<file path="src/rtl/float_add_sequencer.sv">
// Request FIFO plus issue/collect sequencer for the FloatAdder handshake:
// one operation in flight at a time, responses in request order, timeout error path.
module float_add_sequencer #(
    parameter int DEPTH   = 4,
    parameter int TIMEOUT = 64,
    parameter int GUARD   = 1
) (
    input  logic        Clock,
    input  logic        Reset,
    input  logic        ReqValid,
    output logic        ReqReady,
    input  logic [31:0] ReqOp1,
    input  logic [31:0] ReqOp2,
    input  logic        ReqSub,
    output logic [31:0] AddOp1,
    output logic [31:0] AddOp2,
    output logic        AddInputValid,
    input  logic [31:0] AddResult,
    input  logic        AddResultValid,
    output logic        RespValid,
    input  logic        RespReady,
    output logic [31:0] RespResult,
    output logic        RespError,
    output logic        Busy
);

    localparam int PTR_W   = (DEPTH > 1) ? $clog2(DEPTH) : 1;
    localparam int CNT_W   = PTR_W + 1;
    localparam int TMR_MAX = (TIMEOUT > GUARD) ? TIMEOUT : GUARD;
    localparam int TMR_W   = $clog2(TMR_MAX + 1);

    typedef struct packed {
        logic [31:0] op1;
        logic [31:0] op2;
        logic        sub;
    } reqEntry_t;

    typedef enum logic [1:0] {
        IDLE,
        ISSUE,
        WAIT,
        HOLD
    } state_t;

    state_t           state;
    reqEntry_t        fifoMem [DEPTH];
    reqEntry_t        head;
    logic [PTR_W-1:0] wrPtr;
    logic [PTR_W-1:0] rdPtr;
    logic [CNT_W-1:0] count;
    logic [TMR_W-1:0] timer;
    logic             push;
    logic             pop;
    logic             guardOver;
    logic             timedOut;

    assign ReqReady  = (count < CNT_W'(DEPTH));
    assign push      = ReqValid & ReqReady;
    assign pop       = (state == ISSUE);
    assign head      = fifoMem[rdPtr];
    assign guardOver = (timer >= TMR_W'(GUARD));
    assign timedOut  = (timer == TMR_W'(TIMEOUT - 1));
    assign Busy      = (count != '0) | (state != IDLE);

    // NOTE: storage carries no reset; an entry is never read before the count says it was written.
    always_ff @(posedge Clock) begin
        if (push) begin
            fifoMem[wrPtr] <= '{op1: ReqOp1, op2: ReqOp2, sub: ReqSub};
        end
    end

    // Pointers are exactly log2(DEPTH) bits wide, so increment wraps modulo DEPTH.
    always_ff @(posedge Clock or negedge Reset) begin
        if (!Reset) begin
            wrPtr <= '0;
            rdPtr <= '0;
            count <= '0;
        end else begin
            if (push) wrPtr <= wrPtr + PTR_W'(1);
            if (pop)  rdPtr <= rdPtr + PTR_W'(1);
            case ({push, pop})
                2'b10:   count <= count + CNT_W'(1);
                2'b01:   count <= count - CNT_W'(1);
                default: count <= count;
            endcase
        end
    end

    // NOTE: every output is a register; AddInputValid defaults low each cycle so it can only pulse.
    always_ff @(posedge Clock or negedge Reset) begin
        if (!Reset) begin
            state         <= IDLE;
            AddOp1        <= '0;
            AddOp2        <= '0;
            AddInputValid <= 1'b0;
            RespValid     <= 1'b0;
            RespResult    <= '0;
            RespError     <= 1'b0;
            timer         <= '0;
        end else begin
            AddInputValid <= 1'b0;
            case (state)
                IDLE: begin
                    if (count != '0) state <= ISSUE;
                end
                ISSUE: begin
                    AddOp1        <= head.op1;
                    AddOp2        <= {head.op2[31] ^ head.sub, head.op2[30:0]};
                    AddInputValid <= 1'b1;
                    timer         <= '0;
                    state         <= WAIT;
                end
                WAIT: begin
                    timer <= timer + TMR_W'(1);
                    // A real result outranks a timeout landing on the same cycle.
                    if (guardOver && AddResultValid) begin
                        RespResult <= AddResult;
                        RespError  <= 1'b0;
                        RespValid  <= 1'b1;
                        state      <= HOLD;
                    end else if (timedOut) begin
                        RespResult <= '0;
                        RespError  <= 1'b1;
                        RespValid  <= 1'b1;
                        state      <= HOLD;
                    end
                end
                HOLD: begin
                    if (RespReady) begin
                        RespValid <= 1'b0;
                        RespError <= 1'b0;
                        state     <= (count != '0) ? ISSUE : IDLE;
                    end
                end
                default: state <= IDLE;
            endcase
        end
    end

endmodule

</file>
<file path="config.mk">
export PLATFORM = asap7
export DESIGN_NAME = float_add_sequencer
export DESIGN_NICKNAME = d
export VERILOG_FILES = /design/src/rtl/float_add_sequencer.sv
export SDC_FILE = /design/constraint.sdc
export NUM_CORES = 1
export LEC_CHECK = 0
export ABC_AREA = 0
export BUFFER_PORTS_ARGS = -buffer_cell BUFx2_ASAP7_75t_R
export CELL_PAD_IN_SITES_DETAIL_PLACEMENT = 0
export CELL_PAD_IN_SITES_GLOBAL_PLACEMENT = 2
export CORE_MARGIN = 1.5
export CORE_UTILIZATION = 39
export CORNER = BC
export DETAILED_ROUTE_END_ITERATION = 16
export GPL_ROUTABILITY_DRIVEN = 0
export PLACE_DENSITY = 0.83
export SLEW_MARGIN = 20
export SYNTH_ARGS = -nofsm -noshare
export SYNTH_HDL_FRONTEND = slang
export SYNTH_SLANG_ARGS = --single-unit
</file>
<file path="constraint.sdc">
# times in ps, capacitances in fF
create_clock -name Clock -period 257 [get_ports Clock]
set_clock_uncertainty 10 [all_clocks]
set_input_delay 38.55 -clock Clock [delete_from_list [all_inputs] [get_ports Clock]]
set_output_delay 38.55 -clock Clock [all_outputs]
set_load 5 [all_outputs]
</file>
==> impl_metrics.json, run 1 <==
{
  "worst-path-buf-inv": 1,
  "yosysSeqAreaShare": 0.5049,
  "cp_data_required_time_ps": 312,
  "io_buffers": 202,
  "cap_viol_max_count": 0,
  "ys_warn_count": 1,
  "cts_tree": "done",
  "ys_seq_elements": 375,
  "utilization": 0.4925,
  "dp_hpwl_um": 3314,
  "die_h_um": 27.63,
  "min_path_type": "input pin to async pin",
  "worstSetupEndpointType": "flip-flop",
  "max_freq_mhz": 4080,
  "tightest_slew_ps": 109.2,
  "track_usage": 0.08109,
  "num_antenna_cells": 0,
  "placed_area_um2": 258.4,
  "placed_cells": 2169,
  "critical_path_class": "flip-flop to flip-flop",
  "postCtsResizedCells": 0,
  "numCtsBuffers": 21,
  "maxSlewHeadroom": 0.6587,
  "core-area_um2": 597.1,
  "final_cells": 2572,
  "drive_above_1_share": 0.4030,
  "path_clk_slew_ps": 15,
  "synth_top_area_frac": 0.3206,
  "critical_path_depth": 5,
  "cpLargestDelayFamily": "compound AO/OA/AOI/OAI gates",
  "drv_slew": 0,
  "synth_area_leaders": "DFFHQNx1 32%, DFFASRHQNx1 18%, AO21x1 7.6%",
  "drt_wl_total_um": 5265,
  "clock-root-buffer": "BUFx8",
  "viasPerCell": 6.679,
  "leakagePower_nw": 165.5,
  "min_period_ps": 245.1,
  "drtIter0Drc": 345,
  "die_width_um": 27.63,
  "swShare": 0.3389,
  "yosysTopAreaCell": "DFFHQNx1",
  "grt-ovfl-total": 0,
  "critPathMaxStageDelay_ps": 56,
  "final_hold_viol_count": 0,
  "die_area_um2": 763.2,
  "antenna_left": 0,
  "ios": 203,
  "rsz0062_at_grt": "no",
  "pwr-share-seq": 0.398,
  "r2r_cells": 5,
  "area_growth_pct": 24.32,
  "drc": 0,
  "avgSynthCellArea_um2": 0.1358,
  "wl_per_cell_um": 2.047,
  "p_int_mw": 7.939,
  "crit_path_top_delay_cell": "DFFASRHQNx1",
  "path_cells": "OR4x1 -> OR5x1 -> OA21x2 -> AO22x2 -> BUFx2",
  "nets": 2479,
  "cts_buffer_depth": 3,
  "synthesis.area_um2": 236.5,
  "net-switching-power_mw": 4.070,
  "multiInputGateArea_um2": 97.57,
  "vias": 17180,
  "first_pass_iters": 4,
  "cts_sinks": 375,
  "start_util": 0.3961,
  "cts.htree.levels": 1,
  "power_frac_clock": 0.144,
  "period_share": 0.9536,
  "grt_max_degree": 69,
  "grt_pass1_wl_um": 8217,
  "power_density_nw_per_um2": 40840,
  "rows": 90,
  "cp-start-kind": "flip-flop",
  "worst-path-max-fanout": 33,
  "postSynthCellCount": 1742,
  "finalSetupViolations": 0,
  "regArea_um2": 119.4,
  "grt_pass1_vias": 15900,
  "outcome": "finished clean",
  "ir_drop_mv": 9.554,
  "p_comb_frac": 0.459,
  "final_design_area_no_fill_um2": 294.0,
  "clock_latency_ps": 71,
  "fillers": 3046,
  "synth_cell_types": 32,
  "final.setup.tns_ps": 0,
  "reg2reg_slack_ps": 12,
  "cp.arrival_ps": 300
}
## per-stage QoR
step | setup slack, ps | power, mW | hold slack [ps]
global placement | 39.59 | 9.881 | 28.41
detailed placement | 35.77 | 9.925 | 28.85
finish | 11.93 | 12.01 | 3.031
floorplan | 32.25 | 9.153 | 11.65
CTS | 0.9185 | 12.05 | 0.1207
global route | 6.287 | 12.42 | 0.8935
## registers in the layout, indices dropped and copies added (netlist names)
register,count
AddOp2,32
RespValid,1
RespResult,32
RespError,1
rdPtr,2
timer,7
AddInputValid,1
wrPtr,2
AddOp1,32
count,3
fifoMem,260
state,2
## kinds of logic (layout without fill, tap and decap cells)
group	count (synthesis)	count (layout)	share of synthesized area
compound gates	504	504	0.2207
xor+xnor	11	11	0.007459
buf+inv	358	894	0.08304
flops	375	375	0.5049
other cells	1	115	0.0001849
simple gates	493	493	0.1837
## layer usage
metal | up-vias | routed length, um | track usage
M1 | 6820 | - | -
M5 | 0 | 159 | 0.01655
M6 | 0 | 0 | 0
M2 | 9479 | 2193 | 0.1941
M3 | 758 | 2503 | 0.1664
M7 | - | 0 | 0
M4 | 122 | 408 | 0.01708
## Yosys cell counts
| cell | count |
|---|---|
| OR5x1 | 2 |
| OA222x2 | 1 |
| BUFx6f | 4 |
| OR2x2 | 2 |
| OR3x1 | 65 |
| AO221x1 | 5 |
| OA21x2 | 126 |
| AO22x1 | 3 |
| NAND2x1 | 193 |
| AND3x1 | 7 |
| BUFx3 | 4 |
| TIEHIx1 | 1 |
| AO22x2 | 29 |
| XOR2x2 | 5 |
| DFFHQNx1 | 260 |
| BUFx4f | 1 |
| AO21x1 | 206 |
| AND5x1 | 1 |
| OR3x4 | 1 |
| AOI221x1 | 2 |
| OAI21x1 | 5 |
| AOI21x1 | 6 |
| BUFx2 | 114 |
| OR4x1 | 3 |
| OA211x2 | 118 |
| INVx1 | 235 |
| AND2x2 | 10 |
| XNOR2x2 | 6 |
| DFFASRHQNx1 | 115 |
| NOR2x1 | 199 |
| AND4x1 | 10 |
| AO32x1 | 3 |
## final timing paths
path,from,end
worst max-delay path,timer[2]$_DFFE_PN0P_,RespResult[27]$_DFFE_PN0P_
worst min-delay path,Reset,RespResult[9]$_DFFE_PN0P_
worst max register to register,timer[2]$_DFFE_PN0P_,RespResult[27]$_DFFE_PN0P_
worst min register to register,RespValid$_DFFE_PN0P_,RespValid$_DFFE_PN0P_
max in group asynchronous,Reset,RespResult[24]$_DFFE_PN0P_
min in group Clock,AddResult[26],RespResult[26]$_DFFE_PN0P_
## layout make-up
class / instances / area share
sequential: 375 / 0.4061
tap: 180 / 0.01785
clock buffer: 31 / 0.02802
clock inverter: 7 / 0.002430
tie: 115 / 0.01711
timing repair buffer: 621 / 0.1616
multi-input combinational: 1008 / 0.3318
inverter: 235 / 0.03506
## tightest hold or removal path: cells and delay by family
family	cells	cell delay, ps
buf+inv	4	64
## what timing repair did
item                       4_1_cts  5_1_grt
setup buffers                    1        2
hold buffers                   362        0
hold endpoints to repair       324        0
setup endpoints to repair        1        1
## placed cells by master, fill, tap and decap left out, drive strengths merged
cell type  Yosys  final
NAND2        193    193
OA222          1      1
OR3           66     66
XNOR2          6      6
TIEHI          1    115
AND2          10     10
OR2            2      2
INV          235    242
XOR2           5      5
OAI21          5      5
AND3           7      7
OR4            3      3
OA21         126    126
AO221          5      5
AND4          10     10
AND5           1      1
OA211        118    118
AO22          32     32
AO32           3      3
AOI21          6      6
AOI221         2      2
OR5            2      2
BUF          123    652
NOR2         199    199
DFFHQN       260    260
AO21         206    206
DFFASRHQN    115    115
## power groups by stage
| stage | Combinational [mW] | Clock (mW) | Sequential, mW |
|---|---|---|---|
| 2_1_floorplan | 4.35 | 0 | 4.80 |
| 3_3_place_gp | 5.03 | 0 | 4.85 |
| 3_5_place_dp | 5.07 | 0 | 4.86 |
| 4_1_cts | 5.52 | 1.75 | 4.78 |
| 5_1_grt | 5.78 | 1.81 | 4.83 |
| 6_report | 5.51 | 1.73 | 4.77 |
Power figures use the tool's default switching activity.
==> run 2, diff against run 1 <==
--- a/config.mk
+++ b/config.mk
@@ -9,6 +9,7 @@
 export BUFFER_PORTS_ARGS = -buffer_cell BUFx2_ASAP7_75t_R
 export CELL_PAD_IN_SITES_DETAIL_PLACEMENT = 0
 export CELL_PAD_IN_SITES_GLOBAL_PLACEMENT = 2
+export CORE_ASPECT_RATIO = 1.25
 export CORE_MARGIN = 1.5
 export CORE_UTILIZATION = 39
 export CORNER = BC
==> run 2 against run 1 <==
Routed wire length fell by 2.1%. Via count fell by 1.9%. Critical path depth did not move.
==> impl_metrics.json, run 2 (synthesized netlist as in run 1, its figures left out) <==
{
  "ios": 203,
  "pwr-share-seq": 0.404,
  "outcome": "finished clean",
  "finalSetupViolations": 0,
  "cp_data_required_time_ps": 208,
  "drt_wl_total_um": 5155,
  "first_pass_iters": 4,
  "rows": 101,
  "tightest_slew_ps": 91.22,
  "final_cell_mix": "561 x BUFx2, 260 x DFFHQNx1, 233 x INVx1, 206 x AO21x1, 199 x NOR2x1",
  "antenna_left": 0,
  "startpoint": "count[2]$_DFFE_PN0P_",
  "drtIter0Drc": 381,
  "grt-ovfl-total": 0,
  "cp.arrival_ps": 198,
  "final_hold_viol_count": 0,
  "cap_viol_max_count": 0,
  "die_area_um2": 764.1,
  "grt_max_degree": 69,
  "drv_slew": 0,
  "cp-start-kind": "flip-flop",
  "path_clk_slew_ps": 14,
  "die_h_um": 30.53,
  "worst-path-max-fanout": 5,
  "drt-m2-wl_um": 2152,
  "track_usage": 0.07973,
  "final.setup.tns_ps": 0,
  "start_util": 0.3946,
  "maxSlewHeadroom": 0.7150,
  "holdWs_ps": 3.175,
  "m4_length_um": 338,
  "period_share": 0.9580,
  "r2r-end": "RespResult[2]$_DFFE_PN0P_",
  "hold_start": "ReqOp2[3]",
  "swShare": 0.3411,
  "critical_path_class": "flip-flop to output port",
  "p_comb_frac": 0.464,
  "p_int_mw": 7.804,
  "numCtsBuffers": 20,
  "reg2reg_slack_ps": 11,
  "cts_tree": "done",
  "power_frac_clock": 0.132,
  "clock_latency_ps": 71,
  "max_freq_mhz": 4061,
  "worstSetupEndpointType": "output port",
  "crit_end": "Busy",
  "cts.htree.levels": 1,
  "r2r_start": "timer[0]$_DFFE_PN0P_",
  "wl_m3_um": 2529,
  "drive_above_1_share": 0.4013,
  "cts_buffer_depth": 3,
  "cts_sinks": 375,
  "grt_pass1_wl_um": 8067,
  "leakagePower_nw": 164.8,
  "min_path_type": "input pin to flip-flop",
  "ir_drop_mv": 16.38,
  "dp_hpwl_um": 3277,
  "mostFrequentLayoutCell": "BUFx2",
  "nets": 2473,
  "vias": 16860,
  "largest_reg_flops": 260,
  "grt_pass1_vias": 15900,
  "rsz0062_at_grt": "no",
  "num_antenna_cells": 0,
  "io_buffers": 202,
  "core-area_um2": 599.3,
  "power_density_nw_per_um2": 40340,
  "die_width_um": 25.03,
  "total_power_mw": 11.84,
  "top_register": "fifoMem",
  "area_growth_pct": 24.13,
  "wl_per_cell_um": 1.993,
  "net-switching-power_mw": 4.040,
  "clock-root-buffer": "BUFx8",
  "min_period_ps": 246.2,
  "drc": 0,
  "viasPerCell": 6.516,
  "r2r_cells": 5
}
[run 2: cell count changes in the layout (fill, tap and decap cells not counted)]
| cell | delta |
|---|---|
| BUFx8 | -2 |
| INVx4 | +4 |
| BUFx4f | +2 |
| INVx3 | -1 |
| INVx8 | -2 |
| INVx2 | -1 |
| BUFx12 | -3 |
| INVx6 | -1 |
| BUFx2 | -5 |
| BUFx6f | +2 |
[run 2: critical path: stages, from the launching register on]
cell and delay, ps:
DFFASRHQNx1 45, BUFx3 18, AND3x1 24, AND3x1 19, INVx1 7, BUFx3 17
[run 2: metal layers]
| layer | part of all wire | GRT usage | vias to the layer above |
|---|---|---|---|
| M3 | 0.49 | 0.1685 | 693 |
| M6 | 0 | 0 | 0 |
| M5 | 0.026 | 0.01571 | 0 |
| M4 | 0.066 | 0.01205 | 121 |
| M2 | 0.42 | 0.1907 | 9236 |
| M7 | 0 | 0 | - |
| M1 | - | - | 6807 |
[run 2: how the worst min path moves through the flow]
stage | to | slack, ps | depth (start not counted)
floorplan | AddInputValid$_DFF_PN0_ | 12 | 0
global placement | RespValid$_DFFE_PN0P_ | 28 | 1
detailed placement | RespValid$_DFFE_PN0P_ | 29 | 1
CTS | fifoMem[0][20]$_DFFE_PP_ | 0.1 | 4
global route | fifoMem[2][0]$_DFFE_PP_ | 0.3 | 4
finish | fifoMem[1][4]$_DFFE_PP_ | 3 | 4
[run 2: power groups by stage]
stage | Combinational (mW) | Clock [mW] | Sequential [mW]
floorplan | 4.35 | 0 | 4.80
finish | 5.50 | 1.57 | 4.78
detailed placement | 5.08 | 0 | 4.86
global placement | 5.05 | 0 | 4.85
CTS | 5.52 | 1.59 | 4.79
global route | 5.77 | 1.65 | 4.84
[run 2: timing repair]
action | CTS | global route
setup buffers | 1 | 2
endpoints found under the setup margin | 1 | 1
resized for setup | 0 | 1
endpoints found under the hold margin | 333 | 2
hold buffers | 353 | 2
[run 2: cell type report]
type	instances	area, um^2
clock buffers	30	7.203
clock inverters	6	0.5249
fillers	3103	305.7
inverters	235	10.31
multi-input cells	1008	97.57
flip-flops and latches	375	119.4
well taps	202	5.890
tie cells	115	5.030
repair buffers	616	47.66
[run 2: through the flow]
step	utilization	setup WS, ps	cell area, um^2	std cells
2_1_floorplan	-	32.25	241.5	1856
3_3_place_gp	0.4333	33.17	259.7	2193
3_5_place_dp	0.4333	29.63	259.7	2193
4_1_cts	0.4893	2.139	293.3	2583
5_1_grt	0.4899	1.486	293.6	2587
6_report	0.4899	10.78	293.6	2587
